## config.mk

```make
export PLATFORM = asap7
export DESIGN_NAME = fp29i_to_fp16_out
export DESIGN_NICKNAME = d
export VERILOG_FILES = /design/src/rtl/fpalu_pkg.sv /design/src/rtl/lzc22.sv /design/src/rtl/fp29i_to_fp16_out.sv
export SDC_FILE = /design/constraint.sdc
export NUM_CORES = 1
export LEC_CHECK = 0
export BUFFER_PORTS_ARGS = -buffer_cell BUFx2_ASAP7_75t_R
export CAP_MARGIN = 40
export CELL_PAD_IN_SITES_DETAIL_PLACEMENT = 1
export CELL_PAD_IN_SITES_GLOBAL_PLACEMENT = 1
export CORE_ASPECT_RATIO = 1.1
export CORE_UTILIZATION = 52
export CORNER = TC
export DETAILED_ROUTE_END_ITERATION = 8
export PLACE_DENSITY = 0.86
export SYNTH_ARGS = -nofsm -noshare
export SYNTH_HDL_FRONTEND = slang
export SYNTH_SLANG_ARGS = --single-unit
```

## constraint.sdc

```tcl
# times in ps, capacitances in fF
create_clock -name clk -period 1110 [get_ports clk]
set_clock_uncertainty 20 [all_clocks]
set_input_delay 111 -clock clk [delete_from_list [all_inputs] [get_ports clk]]
set_output_delay 111 -clock clk [all_outputs]
set_load 2 [all_outputs]
```

## src/rtl/fpalu_pkg.sv

```systemverilog
// Shared FP ALU constants and types: FP29i/FP16 widths, biases and FP16 special values.
package fpalu_pkg;

  localparam int unsigned IN_EXP_W  = 6;
  localparam int unsigned IN_MAN_W  = 22;
  localparam int unsigned OUT_EXP_W = 5;
  localparam int unsigned OUT_MAN_W = 10;
  localparam int unsigned IN_BIAS   = 31;
  localparam int unsigned OUT_BIAS  = 15;
  localparam int unsigned REBIAS    = IN_BIAS - OUT_BIAS;

  localparam logic [15:0] FP16_POS_INF = 16'h7C00;
  localparam logic [15:0] FP16_MAX_FIN = 16'h7BFF;

  typedef struct packed {
    logic                sgn;
    logic [IN_EXP_W-1:0] exp;
    logic [IN_MAN_W-1:0] man;
  } fp29i_t;

endpackage

```

## src/rtl/lzc22.sv

```systemverilog
// Combinational leading-zero counter for the 22-bit FP29i mantissa (returns 22 for zero).
module lzc22
  import fpalu_pkg::*;
(
  input  logic [IN_MAN_W-1:0] i_man,
  output logic [4:0]          o_lzc
);

  // Scanning upward lets the highest set bit win.
  always_comb begin
    o_lzc = 5'(IN_MAN_W);
    for (int i = 0; i < IN_MAN_W; i++) begin
      if (i_man[i]) o_lzc = 5'(IN_MAN_W - 1 - i);
    end
  end

endmodule

```

## src/rtl/fp29i_to_fp16_out.sv

```systemverilog
// Two-stage FP29i -> IEEE FP16 output converter with RNE rounding and sticky flags.
// Define FP29I_TO_FP16_SAT_EN to saturate overflow to +/-max finite instead of +/-inf.
module fp29i_to_fp16_out
  import fpalu_pkg::*;
(
  input  logic                clk,
  input  logic                rst_n,
  input  logic                in_valid,
  output logic                in_ready,
  input  logic                in_sgn,
  input  logic [IN_EXP_W-1:0] in_exp,
  input  logic [IN_MAN_W-1:0] in_man_dn,
  output logic                out_valid,
  input  logic                out_ready,
  output logic [15:0]         out_fp16,
  output logic                out_inexact,
  input  logic                flag_clr,
  output logic                sticky_ovf,
  output logic                sticky_unf
);

`ifdef FP29I_TO_FP16_SAT_EN
  localparam logic [OUT_EXP_W+OUT_MAN_W-1:0] OVF_MAG = FP16_MAX_FIN[14:0];
`else
  localparam logic [OUT_EXP_W+OUT_MAN_W-1:0] OVF_MAG = FP16_POS_INF[14:0];
`endif

  fp29i_t              w_in;
  logic [4:0]          w_lzc;
  logic signed [7:0]   w_be;
  logic [IN_MAN_W-1:0] w_norm;
  logic                w_adv;
  logic                w_in_fire;
  logic                w_s2_load;

  logic                r_s1_valid;
  logic                r_s1_sgn;
  logic signed [7:0]   r_s1_be;
  logic [IN_MAN_W-1:0] r_s1_n;
  logic                r_s1_zero;

  logic                r_s2_valid;
  logic [15:0]         r_out_fp16;
  logic                r_out_inexact;
  logic                r_ovf;
  logic                r_unf;

  assign w_in = {in_sgn, in_exp, in_man_dn};

  lzc22 u_lzc (
    .i_man (w_in.man),
    .o_lzc (w_lzc)
  );

  assign w_be   = $signed({2'b00, w_in.exp}) - $signed(8'(REBIAS)) - $signed({3'b000, w_lzc});
  assign w_norm = w_in.man << w_lzc;

  assign w_adv     = !r_s2_valid || out_ready;
  assign in_ready  = !r_s1_valid || w_adv;
  assign w_in_fire = in_valid && in_ready;
  assign w_s2_load = w_adv && r_s1_valid;

  always_ff @(posedge clk or negedge rst_n) begin
    if (!rst_n) begin
      r_s1_valid <= 1'b0;
      r_s1_sgn   <= 1'b0;
      r_s1_be    <= '0;
      r_s1_n     <= '0;
      r_s1_zero  <= 1'b0;
    end else begin
      if (in_ready) r_s1_valid <= in_valid;
      if (w_in_fire) begin
        r_s1_sgn  <= w_in.sgn;
        r_s1_be   <= w_be;
        r_s1_n    <= w_norm;
        r_s1_zero <= (w_in.man == '0);
      end
    end
  end

  // Stage 2: rounding and packing. Normals use shift 0, so one datapath serves both ranges.
  logic                w_sub;
  logic signed [7:0]   w_rsh;
  logic [4:0]          w_shamt;
  logic [44:0]         w_ext;
  logic [9:0]          w_frac;
  logic                w_guard;
  logic                w_sticky;
  logic                w_inc;
  logic                w_lost;
  logic [4:0]          w_exp_fld;
  logic [14:0]         w_sum;
  logic [15:0]         w_res;
  logic                w_res_inx;
  logic                w_ovf;
  logic                w_unf;

  always_comb begin
    w_sub = (r_s1_be <= 8'sd0);
    w_rsh = 8'sd1 - r_s1_be;
    if (!w_sub) begin
      w_shamt = 5'd0;
    end else if (w_rsh > 8'sd24) begin
      w_shamt = 5'd24;
    end else begin
      w_shamt = w_rsh[4:0];
    end
    // Bit 45 of the extended word is the hidden one; only bits below it are kept.
    w_ext     = 45'({r_s1_n, 24'b0} >> w_shamt);
    w_frac    = w_ext[44:35];
    w_guard   = w_ext[34];
    w_sticky  = |w_ext[33:0];
    w_inc     = w_guard && (w_sticky || w_frac[0]);
    w_lost    = w_guard || w_sticky;
    w_exp_fld = w_sub ? 5'd0 : r_s1_be[4:0];
    w_sum     = {w_exp_fld, w_frac} + {14'b0, w_inc};

    w_res     = {r_s1_sgn, w_sum};
    w_res_inx = w_lost;
    w_ovf     = 1'b0;
    w_unf     = 1'b0;
    if (r_s1_zero) begin
      w_res     = {r_s1_sgn, 15'b0};
      w_res_inx = 1'b0;
    end else if ((r_s1_be >= 8'sd31) || (w_sum[14:10] == 5'h1F)) begin
      w_res     = {r_s1_sgn, OVF_MAG};
      w_res_inx = 1'b1;
      w_ovf     = 1'b1;
    end else if (w_sub) begin
      w_unf = (w_sum == '0) || w_lost;
    end
  end

  always_ff @(posedge clk or negedge rst_n) begin
    if (!rst_n) begin
      r_s2_valid    <= 1'b0;
      r_out_fp16    <= '0;
      r_out_inexact <= 1'b0;
      r_ovf         <= 1'b0;
      r_unf         <= 1'b0;
    end else begin
      if (w_adv) r_s2_valid <= r_s1_valid;
      if (w_s2_load) begin
        r_out_fp16    <= w_res;
        r_out_inexact <= w_res_inx;
      end
      // A set in the same cycle as a clear takes priority.
      r_ovf <= (r_ovf && !flag_clr) || (w_s2_load && w_ovf);
      r_unf <= (r_unf && !flag_clr) || (w_s2_load && w_unf);
    end
  end

  assign out_valid   = r_s2_valid;
  assign out_fp16    = r_out_fp16;
  assign out_inexact = r_out_inexact;
  assign sticky_ovf  = r_ovf;
  assign sticky_unf  = r_unf;

endmodule

```

== Word level (Yosys, flattened, before mapping) ==
Index checks and enable logic that the tools add are counted.

* Multiplexer cells: 34
* Magnitude comparators: 3
* Shift-type cells: 2
* Div/mod/pow operators: 0
* Equal/unequal tests: 1
* Multipliers: 0
* Reduce and logical (&&, ||, !) cells: 21
* $add $sub $neg: 4
* Bitwise operators: 0

{| class="wikitable"
|+ Operators with widths
! kind !! count
|-
| 2-to-1 mux 5 bit || 19
|-
| >> shifter 46 x 5 -> 45 bit || 1
|-
| OR reduction 34 bit || 1
|-
| 2-to-1 mux 15 bit || 2
|-
| zero test 22 bit || 1
|-
| left shift 22 x 5 -> 22 bit || 1
|-
| adder 15 x 1 -> 15 bit || 1
|-
| zero test 15 bit || 1
|-
| 2-to-1 mux 3 bit || 4
|-
| >= comparator 8 x 6 -> 1 bit, second input constant || 1
|-
| greater-than comparator 8 x 6 -> 1 bit, second input constant || 1
|-
| less-or-equal comparator 8 x 1 -> 1 bit, second input constant || 1
|-
| logical OR 1 bit || 8
|-
| subtractor 2 x 8 -> 8 bit, first input constant || 1
|-
| subtractor 7 x 6 -> 8 bit || 1
|-
| logical AND 1 bit || 7
|-
| 2-to-1 mux 1 bit || 7
|-
| subtractor 6 x 5 -> 7 bit, second input constant || 1
|-
| == test 5 bit, second input constant || 1
|-
| 2-to-1 mux 2 bit || 2
|-
| zero test 1 bit || 3
|}

* RAM bits: 0
* Bits of input ports: 34
* Output and inout port bits: 21
* Memories: 0
* Bits in read-only memories: 0
* Word-level logic and storage cells: 75
* Bits in registers: 53
* Bits in latches: 0

== Logic depth before layout (Yosys ltp) ==
Gate-level depths: netlist (run 1).

* Word-level depth: 23
* Mapped depth: 21
* Depth with buffers taken out: 18

== Hierarchy ==
A second synthesis (run 1) with hierarchy kept.

* Cell total of the unflattened synthesis: 721
* Area total of the unflattened synthesis: 84.549 um2

{| class="wikitable"
|+ By module, submodules not included
! module !! times used !! cells each !! area an instance (um2) !! seq. area each (um2)
|-
| fp29i_to_fp16_out || 1 || 673 || 80.423 || 19.712
|-
| lzc22 || 1 || 48 || 4.126 || 0.000
|}

== Worst setup path before layout (run 1) ==
No wires, ideal clock.

* Path type: input to register
* Start: input in_man_dn[3]
* End: register r_s1_be[6]
* Buffers on the path: 1
* Setup slack: 440.7 ps
* Data arrival time: 630.4 ps
* Stages on the path: 19
* Setup time: 18.9 ps
* Data required time: 1071.1 ps
* Cell sequence: INVx1 -> OA211x2 -> OA211x2 -> OR3x1 -> AO21x1 -> AO21x1 -> AOI21x1 -> INVx1 -> BUFx2 -> FAx1 -> INVx1 -> FAx1 -> OA21x2 -> AO21x1 -> AO32x1 -> INVx1 -> MAJx2 -> NAND2x1 -> OA21x2

* Cells in the longest elaborated chain, start to end: 20

{| class="wikitable"
|+ Ends and longest elaborated chain
! what !! line !! source
|-
| start, declared || fp29i_to_fp16_out.sv:12 || <nowiki>input logic [IN_MAN_W-1:0] in_man_dn,</nowiki>
|-
| 2-to-1 mux 3 bit (3 in series) || lzc22.sv:13 || <nowiki>if (i_man[i]) o_lzc = 5'(IN_MAN_W - 1 - i);</nowiki>
|-
| 2-to-1 mux 5 bit (16 in series) || lzc22.sv:13 ||
|-
| subtractor 7 x 6 -> 8 bit || fp29i_to_fp16_out.sv:55 || <nowiki>assign w_be = $signed({2'b00, w_in.exp}) - $signed(8'(REBIAS)) - $signed({3'b000, w_lzc});</nowiki>
|-
| end signal, assigned || fp29i_to_fp16_out.sv:74 || <nowiki>r_s1_be <= w_be;</nowiki>
|-
| end, declared || fp29i_to_fp16_out.sv:38 || <nowiki>logic signed [7:0] r_s1_be;</nowiki>
|}

No other way between the ends.
A chain may end at the register's enable or synchronous reset.

== Worst setup path after layout (run 1) ==
* Start: register r_s1_be[6]
* End: register r_unf, in the netlist sticky_unf

* Cells in the longest elaborated chain, start to end: 16
* Elaborated cells on any way between the ends: 22
* Those cells by class: add/sub (2); order compare (3); eq/ne (1); shift (1); mux (6); reduce/logical (9)

{| class="wikitable"
|+ Ends and longest elaborated chain
! what !! line !! source
|-
| subtractor 2 x 8 -> 8 bit || fp29i_to_fp16_out.sv:100 || <nowiki>w_rsh = 8'sd1 - r_s1_be;</nowiki>
|-
| greater-than comparator 8 x 6 -> 1 bit || fp29i_to_fp16_out.sv:103 || <nowiki>end else if (w_rsh > 8'sd24) begin</nowiki>
|-
| 2-to-1 mux 5 bit || fp29i_to_fp16_out.sv:103 ||
|-
| 2-to-1 mux 5 bit || fp29i_to_fp16_out.sv:101 || <nowiki>if (!w_sub) begin</nowiki>
|-
| >> shifter 46 x 5 -> 45 bit || fp29i_to_fp16_out.sv:109 || <nowiki>w_ext = 45'({r_s1_n, 24'b0} >> w_shamt);</nowiki>
|-
| OR reduction 34 bit || fp29i_to_fp16_out.sv:112 || <nowiki>w_sticky = |w_ext[33:0];</nowiki>
|-
| logical OR 1 bit || fp29i_to_fp16_out.sv:113 || <nowiki>w_inc = w_guard && (w_sticky || w_frac[0]);</nowiki>
|-
| logical AND 1 bit || fp29i_to_fp16_out.sv:113 ||
|-
| adder 15 x 1 -> 15 bit || fp29i_to_fp16_out.sv:116 || <nowiki>w_sum = {w_exp_fld, w_frac} + {14'b0, w_inc};</nowiki>
|-
| zero test 15 bit || fp29i_to_fp16_out.sv:130 || <nowiki>w_unf = (w_sum == '0) || w_lost;</nowiki>
|-
| logical OR 1 bit || fp29i_to_fp16_out.sv:130 ||
|-
| 2-to-1 mux 1 bit || fp29i_to_fp16_out.sv:129 || <nowiki>end else if (w_sub) begin</nowiki>
|-
| 2-to-1 mux 1 bit * || fp29i_to_fp16_out.sv:125 || <nowiki>end else if ((r_s1_be >= 8'sd31) || (w_sum[14:10] == 5'h1F)) begin</nowiki>
|-
| 2-to-1 mux 1 bit * || fp29i_to_fp16_out.sv:122 || <nowiki>if (r_s1_zero) begin</nowiki>
|-
| logical AND 1 bit * || fp29i_to_fp16_out.sv:149 || <nowiki>r_unf <= (r_unf && !flag_clr) || (w_s2_load && w_unf);</nowiki>
|-
| logical OR 1 bit * || fp29i_to_fp16_out.sv:149 ||
|-
| end signal, assigned || fp29i_to_fp16_out.sv:149 ||
|-
| end, declared || fp29i_to_fp16_out.sv:46 || <nowiki>logic r_unf;</nowiki>
|}

Mark *: on every way between the ends. The rest lies on a longest branch, timed or not.

==> summary.md, run 1 <==
| Metric | Value |
|---|---|
| Outcome | completed |
| Global-route wire length before repair | 3290 um |
| DRC errors left | 0 |
| Critical-path top delay cell | DFFASRHQNx1 |
| Yosys top cell area share | 23.0% |
| Seq/Total Area, Yosys | between 20% and 30% |
| Post-DP HPWL | 1610 um |
| Post-CTS setup buffers | 0 |
| GRT overflow | 0 |
| CP required | 1137 ps |
| Final worst path period share | about 63% |
| Rel. slew slack | between 20 and 25% |
| Total track usage | around 11% |
| Worst Setup End Kind | flip-flop |
| Final wirelength | about 2000 um |
| CTS tree | built |
| Sw frac | about 45% |
| CTS buffer count | 5 |
| Fin Setup TNS | 0 ps |
| Crit-path cells | AOI211x1, NAND2x1, AO21x1, AND4x1, AO21x1, AND4x1, AO21x1, AND5x1, OA211x2, OA21x2, AND5x1, AO222x2 |
| Antenna diode count | 0 |
| Full die area | around 220 um2 |
| Sw power | between 100 and 150 uW |
| Avg Cell Area, Syn | 0.123 um2 |
| Total of max-cap violations | 0 |
| Die H | roughly 15 um |
| Critical Path Start Type | flip-flop |
| # resized after CTS | 0 |
| Hold-fix buffers at CTS | 0 |
| RD Place Congestion | about 0.57 |
| Drt pass-1 iters | 4 |
| Most common cell in the netlist | AO21x1 |
| RSZ-0062 raised after global routing | false |
| Crit path DAT | between 700 and 800 ps |
| Min Tclk post-route | 698 ps |
| Largest net degree at the start of global routing | 53 |
| Final core utilization | 57.3% |
| Worst Reg-to-Reg Cells | 12 |
| Netlist cell types | 48 |
| Area growth syn-to-layout | 7.69% |
| Initial DRC Count | around 260 |
| Worst path max stage delay | 127 ps |
| Ports | 55 |
| Share of flip-flops with an asynchronous set or reset | 100% |
| Dominant cells by area after synthesis | DFFASRHQNx1 23%, AO21x1 9.2%, OA211x2 6.1% |
| Min-Delay Path Depth | 1 |
| Clock Latency Late Sink | a little over 60 ps |
| Critical Path Stages | 12 |
| Critical path fanouts, max | 21 |
| Buf+Inv Stages, Crit Path | 0 |
| # clock sinks | 52 |
| Routed vias | roughly 7k |
| Synth warnings | 1 |
| Reg2Reg Setup Slack | approximately 410 ps |
| Worst Tran Pin Value | 249 ps |
| Leakage | 63.9 nW |
| Post-route ant nets | 0 |
| Flops & latches, synth | 52 |
| Clock power share | 12.6% |
| H-tree Lvls | 2 |
| Worst min path class | flip-flop to flip-flop |
| Final-stage net count | ~800 |
| Final setup fails | 0 |
| Most frequent CP cell | AO21x1 |
| Reg clk slew, reported paths | around 32 ps |
| Fmax | around 1.4 GHz |
| Cell taking the most area after synthesis | DFFASRHQNx1 |
| Number of global-route vias before repair | approximately 6.7k |
| Hold Vio Cnt, Final | 0 |
| Routed len/inst | about 2.4 um |
| Seq pwr share | between 30 and 40% |
| Max VDD drop | 0.000796 V |
| Worst slack, placed | 413 ps |
| Die width | between 10 and 15 um |
| Most used DFF post-synth | DFFASRHQNx1 |
| Starting Density | around 53% |
| Critical path type | flip-flop to flip-flop |
| Int Power | 142 uW |
| Post-synthesis instance total | roughly 700 |
| Core area | 161 um2 |
| CP delay by family, top | compound AO/OA/AOI/OAI gates |
| Combinational share of power | 57.4% |
| Synthesized area | between 80 and 90 um2 |
| Std cell rows | 49 |
| Share of cells above drive strength 1 | between 30% and 40% |
| I/O Buffers | 54 |
| Root buf cell | BUFx4 |
| Clock buffer depth | 2 |
| Synth top cells by count | 90 x AO21x1, 71 x INVx1, 52 x DFFASRHQNx1, 45 x OA211x2 |
| Via density | 8.23 |
| Slack of the critical path | around 410 ps |
| Pins Over Slew Limit | 0 |
| PwrDens | approximately 2800 mW/mm2 |
-- final cells by class --
class / instances / area, um2
fillers: 1243 / 69.0
multi-input cells: 527 / 59.0
flip-flops and latches: 52 / 19.7
repair buffers: 58 / 4.40
inverters: 71 / 3.11
well taps: 98 / 2.86
tie cells: 52 / 2.27
clock buffers: 6 / 0.714
clock inverters: 2 / 0.408
-- state kept, by name, summed over array words and instances (netlist names) --
name	count
r_s1_n	22
out_fp16	16
r_s1_be	7
out_inexact	1
out_valid	1
r_s1_sgn	1
r_s1_valid	1
r_s1_zero	1
sticky_ovf	1
sticky_unf	1
-- layout by cell type, fill, tap and decap left out, drive strengths merged, types with 11 or more instances in the layout --
cell type,instances
AO21,90
INV,72
BUF,64
DFFASRHQN,52
TIEHI,52
OA211,45
OA21,39
NAND2,34
AND3,30
AOI21,26
AND4,26
NOR2,24
OR3,24
AND2,21
OR2,17
OAI22,14
OR4,14
XNOR2,13
OAI21,12
AOI211,11
-- per-stage QoR --
stage / power, mW / hold WS (ps) / cells / instance area (um2)
after detailed placement: 0.225 / 36.1 / 858 / 91.4
after global routing: 0.266 / 33.7 / 866 / 92.5
after global placement: 0.221 / 35.8 / 856 / 91.1
after floorplan: 0.202 / 33.7 / 752 / 88.1
final: 0.257 / 35.2 / 866 / 92.5
after CTS: 0.257 / 33.8 / 866 / 92.5
-- final timing paths --
| check | endpoint | startpoint |
|---|---|---|
| max | sticky_unf | r_s1_be[6] |
| max in group asynchronous | r_s1_n[0] | rst_n |
| min | sticky_ovf | sticky_ovf |
| max reg2reg | sticky_unf | r_s1_be[6] |
| min reg2reg | sticky_ovf | sticky_ovf |
| min in group asynchronous | r_s1_sgn | rst_n |
-- cells by family (layout without fill, tap and decap cells) --
kind of cell	after synthesis	count (layout)	share of synthesized area, %
AO/OA/AOI/OAI	296	296	41.5
AND/OR/NAND/NOR	211	211	23.4
buffers and inverters	121	137	8.28
flip-flops	52	52	23.0
XOR/XNOR	15	15	2.82
adder cells (fa/ha/maj)	5	5	0.934
other	1	52	0.0509
-- layer usage --
metal  routed length [um]  global-route usage (%)
M7                      0                       0
M2                    726                    22.9
M4                    127                    1.56
M5                     41                    2.15
M6                      0                       0
M3                   1140                    25.6
-- power groups by stage --
stage | sequential, mW | combinational, mW | clock, mW
finish | 0.0774 | 0.147 | 0.0323
detailed placement | 0.0787 | 0.146 | 0
global placement | 0.0782 | 0.143 | 0
floorplan | 0.0736 | 0.129 | 0
global route | 0.0783 | 0.154 | 0.0343
CTS | 0.0772 | 0.147 | 0.0330
(Power assumes the default switching activity.)
==> run 2, diff against run 1 <==
- CORE_UTILIZATION: 52 -> 44
- PLACE_DENSITY: 0.86 -> 0.78
- clock period: 1110 -> 600 ps (I/O delays scaled with it)
==> summary.md, run 2 (synthesis gave the netlist of run 1 again) <==
| Metric | Value |
|---|---|
| Drt pass-1 iters | 4 (unchanged) |
| Min Tclk post-route | 593 ps (was 698 ps) |
| H-tree Lvls | 2 (unchanged) |
| R2r startpoint | r_s1_be[3] (was r_s1_be[6]) |
| Post-DP HPWL | 1690 um (was 1610 um) |
| Outcome | complete, but fails checks (was completed) |
| Final core utilization | 50.2% (was 57.3%) |
| RD Place Congestion | 0.573 (was 0.567) |
| Clock Latency Late Sink | 62 ps (about the same) |
| Final cell count without fillers | 907 (was 866) |
| Multi-input logic area | 59.0 um2 (about the same) |
| Biggest register | r_s1_n (unchanged) |
| Post-route ant nets | 0 (unchanged) |
| Die H | 16.7 um (was 15.5 um) |
| Routed vias | 7266 (was 7123) |
| Max reg flops | 22 (unchanged) |
| CTS buffer count | 5 (unchanged) |
| Final worst path period share | 98.8% (was 62.9%) |
| Hold slack | -0.174 ps (was 35.2 ps) |
| CTS tree | built (unchanged) |
| Reg2Reg Setup Slack | 7 ps (was 412 ps) |
| Worst min path class | input port to async pin (was flip-flop to flip-flop) |
| PwrDens | 5110 mW/mm2 (was 2780 mW/mm2) |
| Core area | 190 um2 (was 161 um2) |
| DRC errors left | 0 (unchanged) |
| Root buf cell | BUFx4 (unchanged) |
| Worst Reg-to-Reg Cells | 13 (was 12) |
| Critical Path Start Type | flip-flop (unchanged) |
| Die width | 15.3 um (was 14.3 um) |
| Routed len/inst | 2.30 um (was 2.35 um) |
| Area growth syn-to-layout | 11.2% (was 7.69%) |
| Max VDD drop | 0.00153 V (was 0.000796 V) |
| Worst Setup End Kind | flip-flop (unchanged) |
| Placed Cells | 889 (was 858) |
| Fillers | 1362 (was 1243) |
| Crit path DAT | 619 ps (was 724 ps) |
| Number of global-route vias before repair | 6837 (was 6722) |
| Final setup fails | 0 (unchanged) |
| Critical-path top delay cell | DFFASRHQNx1 (unchanged) |
| I/O Buffers | 54 (unchanged) |
| Antenna diode count | 0 (unchanged) |
| Via density | 8.01 (was 8.23) |
| Crit-path cells | AND4x2, AND3x4, AOI21x1, BUFx3, OR3x2, AO21x1, AO32x1, NOR3x1, OA21x2, AND2x2, OA211x2, AND5x1, AO222x2 (was AOI211x1, NAND2x1, AO21x1, AND4x1, AO21x1, AND4x1, AO21x1, AND5x1, OA211x2, OA21x2, AND5x1, AO222x2) |
| Initial DRC Count | 144 (was 257) |
| Final-stage net count | 836 (was 803) |
| Commonest cells after routing, fill and taps aside | 90 x AO21x1, 70 x INVx1, 60 x BUFx2, 52 x DFFASRHQNx1, 52 x TIEHIx1 (was 90 x AO21x1, 71 x INVx1, 54 x BUFx2, 52 x DFFASRHQNx1, 52 x TIEHIx1) |
| # clock sinks | 52 (unchanged) |
| Total track usage | 10.0% (was 10.9%) |
| Fmax | 1.69 GHz (was 1.43 GHz) |
| Critical path type | flip-flop to flip-flop (unchanged) |
| Pins Over Slew Limit | 0 (unchanged) |
| CP Launch Point | r_s1_be[3] (was r_s1_be[6]) |
| Most common cell after layout, fill and taps aside | AO21x1 (unchanged) |
| Violated checks | negative hold slack |
| Rel. slew slack | 38.9% (was 22.1%) |
| Leakage | 67.7 nW (was 63.9 nW) |
| FF-to-FF End | sticky_unf (unchanged) |
| Total of max-cap violations | 0 (unchanged) |
| Reg clk slew, reported paths | 32 ps (about the same) |
| Clock buffer depth | 2 (unchanged) |
| GRT overflow | 0 (unchanged) |
| Ports | 55 (unchanged) |
| Global-route wire length before repair | 3400 um (was 3290 um) |
| CP required | 627 ps (was 1137 ps) |
| Worst path max stage delay | 79 ps (was 127 ps) |
| Final wirelength | 2090 um (was 2040 um) |
| Starting Density | 45.2% (was 53.2%) |
| Hold Vio Cnt, Final | 4 (was 0) |
| FF+latch area | 19.7 um2 (unchanged) |
| Largest net degree at the start of global routing | 53 (unchanged) |
| Critical path fanouts, max | 19 (was 21) |
| Std cell rows | 53 (was 49) |
| Share of cells above drive strength 1 | 34.7% (was 31.6%) |
| Worst setup path end | sticky_unf (unchanged) |
| Full die area | 255 um2 (was 221 um2) |
| Worst Tran Pin Value | 196 ps (was 249 ps) |
run 2: layer usage:
| layer | track usage [%] | vias to the layer above | wire length [um] |
|---|---|---|---|
| M1 | - | 2756 | - |
| M2 | 21.6 | 4083 | 733 |
| M3 | 23.1 | 393 | 1190 |
| M4 | 1.49 | 34 | 136 |
| M5 | 1.78 | 0 | 33 |
| M6 | 0 | 0 | 0 |
| M7 | 0 | - | 0 |
run 2: layout make-up:
class / instances / share of cell area, %
Inverter: 71 / 3.27
Multi-Input combinational cell: 527 / 61.8
Clock buffer: 6 / 0.748
Clock inverter: 2 / 0.443
Tie cell: 52 / 2.38
Tap cell: 106 / 3.24
Sequential cell: 52 / 20.6
Timing Repair Buffer: 91 / 7.48
run 2: timing repair:
action,in CTS,in global routing
endpoints found under the setup margin,0,14
hold buffers,6,0
setup buffers,0,4
resized for setup,0,1
hold endpoints to repair,4,0
run 2: critical path: cells and delay by family, from the launching register on:
kind	cells	cell delay (ps)
AO/OA/AOI/OAI	6	190
buffers and inverters	1	36
flip-flops	1	79
AND/OR/NAND/NOR	6	243
run 2: where the power goes:
| group | switching (mW) | internal (mW) | total [mW] |
|---|---|---|---|
| clock network | 0.0354 | 0.0245 | 0.0599 |
| logic | 0.156 | 0.133 | 0.289 |
| registers | 0.0256 | 0.114 | 0.140 |
run 2: worst min-delay path by stage:
stage	to	startpoint	cells after the start
after global routing	out_fp16[9]	rst_n	2
after floorplan	out_fp16[0]	rst_n	0
after CTS	r_s1_sgn	in_sgn	3
after global placement	sticky_ovf	sticky_ovf	1
final	out_fp16[9]	rst_n	2
after detailed placement	sticky_ovf	sticky_ovf	1
run 2: stage by stage:
| step | power [mW] | worst slack [ps] | hold slack, ps | area, um2 | setup TNS (ps) |
|---|---|---|---|---|---|
| 2_1_floorplan | 0.374 | 8.44 | 18.8 | 88.2 | 0 |
| 3_3_place_gp | 0.422 | 21.0 | 36.6 | 93.6 | 0 |
| 3_5_place_dp | 0.426 | 8.26 | 37.1 | 93.6 | 0 |
| 4_1_cts | 0.485 | 2.22 | 8.74 | 95.1 | 0 |
| 5_1_grt | 0.506 | -0.650 | 3.98 | 95.5 | -1.09 |
| 6_report | 0.488 | 7.07 | -0.174 | 95.5 | 0 |
==> run 3, diff against run 2 <==
- ABC_AREA: unset -> 1
- CORE_MARGIN: unset -> 1.2
==> summary.md, run 3 <==
| Metric | Value |
|---|---|
| Worst Tran Pin Value | 161 ps (was 196 ps) |
| Drt pass-1 iters | 3 (was 4) |
| Post-DP HPWL | 1890 um (was 1690 um) |
| Worst slack, placed | -1.15 ps (was 8.26 ps) |
| Critical Path Start Type | flip-flop (unchanged) |
| Most common cell in the netlist | NAND2x1 (was AO21x1) |
| GRT overflow | 0 (unchanged) |
| Synthesized area | 103 um2 (was 85.9 um2) |
| Total of max-cap violations | 0 (unchanged) |
| Die width | 17.0 um (was 15.3 um) |
| M3 Wirelength | 1280 um (was 1190 um) |
| M2 WL | 886 um (was 733 um) |
| Flops & latches, synth | 52 (unchanged) |
| CP required | 629 ps (was 627 ps) |
| Share of flip-flops with an asynchronous set or reset | 100% (unchanged) |
| Area growth syn-to-layout | 17.5% (was 11.2%) |
| Critical path type | flip-flop to flip-flop (unchanged) |
| RSZ-0062 raised after global routing | true |
| RD Place Congestion | 0.565 (was 0.573) |
| Min Tclk post-route | 595 ps (was 593 ps) |
| Most used DFF post-synth | DFFASRHQNx1 (unchanged) |
| Synth warnings | 1 (unchanged) |
| Cell taking the most area after synthesis | DFFASRHQNx1 (unchanged) |
| CP delay by family, top | simple AND/OR/NAND/NOR gates (unchanged) |
| Slack of the critical path | 5.41 ps (was 7.07 ps) |
| Antenna diode count | 0 (unchanged) |
| Largest net degree at the start of global routing | 38 (was 53) |
| Rel. slew slack | 49.8% (was 38.9%) |
| Netlist cell types | 45 (was 48) |
| Hold Vio Cnt, Final | 0 (was 4) |
| Hold_sp | in_exp[4] |
| Final core utilization | 53.2% (was 50.2%) |
| Clock Latency Late Sink | 64 ps (was 62 ps) |
| Max reg flops | 22 (unchanged) |
| Commonest cells after routing, fill and taps aside | 153 x NAND2x1, 121 x INVx1, 114 x NOR2x1, 103 x OAI21x1, 97 x AOI21x1 (was 90 x AO21x1, 70 x INVx1, 60 x BUFx2, 52 x DFFASRHQNx1, 52 x TIEHIx1) |
| Crit path DAT | 623 ps (was 619 ps) |
| Outcome | completed (was complete, but fails checks) |
| Root buf cell | BUFx4 (unchanged) |
| Fillers | 1740 (was 1362) |
| CTS buffer count | 5 (unchanged) |
| Max VDD drop | 0.00173 V (was 0.00153 V) |
| Pins Over Slew Limit | 0 (unchanged) |
| Worst path max stage delay | 79 ps (about the same) |
| Worst Setup End Kind | flip-flop (unchanged) |
| Number of global-route vias before repair | 7546 (was 6837) |
| Final worst path period share | 99.1% (was 98.8%) |
| Post-route ant nets | 0 (unchanged) |
| Ports | 55 (unchanged) |
| Core area | 227 um2 (was 190 um2) |
| Global-route wire length before repair | 3620 um (was 3400 um) |
| CTS tree | built (unchanged) |
| Starting Density | 45.3% (was 45.2%) |
| Final setup fails | 0 (unchanged) |
| Total track usage | 8.70% (was 10.0%) |
| Clock buffer depth | 2 (unchanged) |
| Seq/Total Area, Yosys | 19.2% (was 23.0%) |
| Avg Cell Area, Syn | 0.113 um2 (was 0.123 um2) |
| Yosys top cell area share | 19.2% (was 23.0%) |
| Critical path fanouts, max | 8 (was 19) |
| Full die area | 312 um2 (was 255 um2) |
| Fmax | 1.68 GHz (was 1.69 GHz) |
| DRC errors left | 0 (unchanged) |
| I/O Buffers | 54 (unchanged) |
| PwrDens | 5420 mW/mm2 (was 5110 mW/mm2) |
| Most common cell after layout, fill and taps aside | NAND2x1 (was AO21x1) |
| Initial DRC Count | 118 (was 144) |
| Fin Setup TNS | 0 ps (unchanged) |
| H-tree Lvls | 2 (unchanged) |
| Dominant cells by area after synthesis | DFFASRHQNx1 19%, NAND2x1 13%, OAI21x1 12% (was DFFASRHQNx1 23%, AO21x1 9.2%, OA211x2 6.1%) |
| Std cell rows | 58 (was 53) |
| Via density | 6.61 (was 8.01) |
| Share of cells above drive strength 1 | 24.4% (was 34.7%) |
| Post-synthesis instance total | 906 (was 701) |
| Crit-path cells | BUFx6f, OAI21x1, INVx1, NAND2x1, OAI21x1, BUFx6f, NOR2x2, BUFx6f, NAND2x1, AOI21x1, OAI21x1, AOI21x1, NOR2x2, NAND2x2, NOR3x2, NAND3x2, NOR2x2, NAND2x1, XOR2x2, AND2x4, AOI21x1, BUFx3, AO21x2 (was AND4x2, AND3x4, AOI21x1, BUFx3, OR3x2, AO21x1, AO32x1, NOR3x1, OA21x2, AND2x2, OA211x2, AND5x1, AO222x2) |
| Reg clk slew, reported paths | 34 ps (was 32 ps) |
| Buf+Inv Stages, Crit Path | 5 (was 1) |
| # clock sinks | 52 (unchanged) |
| DR WL M4 | 86 um (was 136 um) |
| Leakage | 90.4 nW (was 67.7 nW) |
| Routed vias | 7907 (was 7266) |
| Biggest register | r_s1_n (unchanged) |
| Critical-path top delay cell | DFFASRHQNx1 (unchanged) |
| Top Layer Used | M5 (unchanged) |
| Synth top cells by count | 157 x NAND2x1, 124 x INVx1, 118 x NOR2x1, 103 x OAI21x1, 97 x AOI21x1 (was 90 x AO21x1, 71 x INVx1, 52 x DFFASRHQNx1, 45 x OA211x2) |
| Final-stage net count | 1116 (was 836) |
| Pwr Total | 653 uW (was 488 uW) |
| Final wirelength | 2300 um (was 2090 um) |
| Worst min path class | input port to flip-flop (was input port to async pin) |
| CP Launch Point | r_s1_be[4] (was r_s1_be[3]) |
| Die H | 18.4 um (was 16.7 um) |
| R2r startpoint | r_s1_be[4] (was r_s1_be[3]) |
| Routed len/inst | 1.92 um (was 2.30 um) |
-- run 3: cell types whose count changed after synthesis, moves of 15 or more --
cell / change
NAND2x1: +124
AO21x1: -57
OA21x2: -22
OR2x2: -15
OAI21x1: +91
OA211x2: -41
INVx1: +53
NAND3x1: +16
AND4x1: -24
AOI21x1: +71
NOR2x1: +94
-- run 3: cells by family (layout without fill, tap and decap cells) --
| logic type | count (synthesis) | after routing | share of synthesized area (%) |
|---|---|---|---|
| other cells | 1 | 52 | 0.0426 |
| compound gates | 287 | 287 | 32.0 |
| flops | 52 | 52 | 19.2 |
| xor+xnor | 11 | 11 | 1.75 |
| fa+ha+maj | 2 | 2 | 0.398 |
| simple gates | 382 | 382 | 37.0 |
| buf+inv | 171 | 295 | 9.54 |
-- run 3: path summary, 6_finish.rpt --
path / endpoint / slack, ps / depth (start not counted)
worst min-delay path: r_s1_be[6] / 7 / 3
worst max register to register: out_fp16[0] / 5 / 23
min in group asynchronous: out_fp16[5] / 11 / 3
worst min register to register: out_fp16[14] / 36 / 1
max in group asynchronous: r_s1_n[4] / 499 / 3
worst max-delay path: out_fp16[0] / 5 / 23
-- run 3: report_power, final --
| group | internal [mW] | switching (mW) | leakage [nW] |
|---|---|---|---|
| combinational | 0.184 | 0.279 | 80.4 |
| sequential | 0.111 | 0.0174 | 8.84 |
| clock | 0.0245 | 0.0362 | 1.16 |
| total | 0.320 | 0.333 | 90.4 |
-- run 3: repair_timing --
item                                    in CTS  in global routing
resized for setup                            0                 30
endpoints found under the hold margin       20                  0
endpoints found under the setup margin      12                 13
hold buffers                                 8                  0
pin swaps                                    2                 10
cloned                                       0                  3
setup buffers                                5                 29
-- run 3: worst min-delay path: stages --
cell	delay, ps
BUFx2	19
OR2x2	21
AOI22x1	9
-- run 3: cell type report --
| class | count | area (um2) | area share, % |
|---|---|---|---|
| inverters | 129 | 5.83 | 4.84 |
| flip-flops and latches | 52 | 19.7 | 16.4 |
| clock inverters | 2 | 0.423 | 0.351 |
| clock buffers | 6 | 0.714 | 0.593 |
| repair buffers | 158 | 14.4 | 12.0 |
| tie cells | 52 | 2.27 | 1.89 |
| multi-input cells | 682 | 73.7 | 61.2 |
| well taps | 116 | 3.38 | 2.81 |
-- run 3: per-layer routing --
metal	vias to the layer above	global-route usage (%)
M3	219	19.7
M1	3225	-
M2	4428	19.2
M7	-	0
M4	35	1.27
M5	0	1.53
M6	0	0
-- run 3: metrics by stage --
stage / hold WS [ps] / instances / area [um2]
after floorplan: 18.8 / 957 / 105
after global routing: 5.96 / 1197 / 120
final: 6.88 / 1197 / 120
after global placement: 36.6 / 1144 / 114
after detailed placement: 37.2 / 1144 / 114
after CTS: 5.00 / 1165 / 116
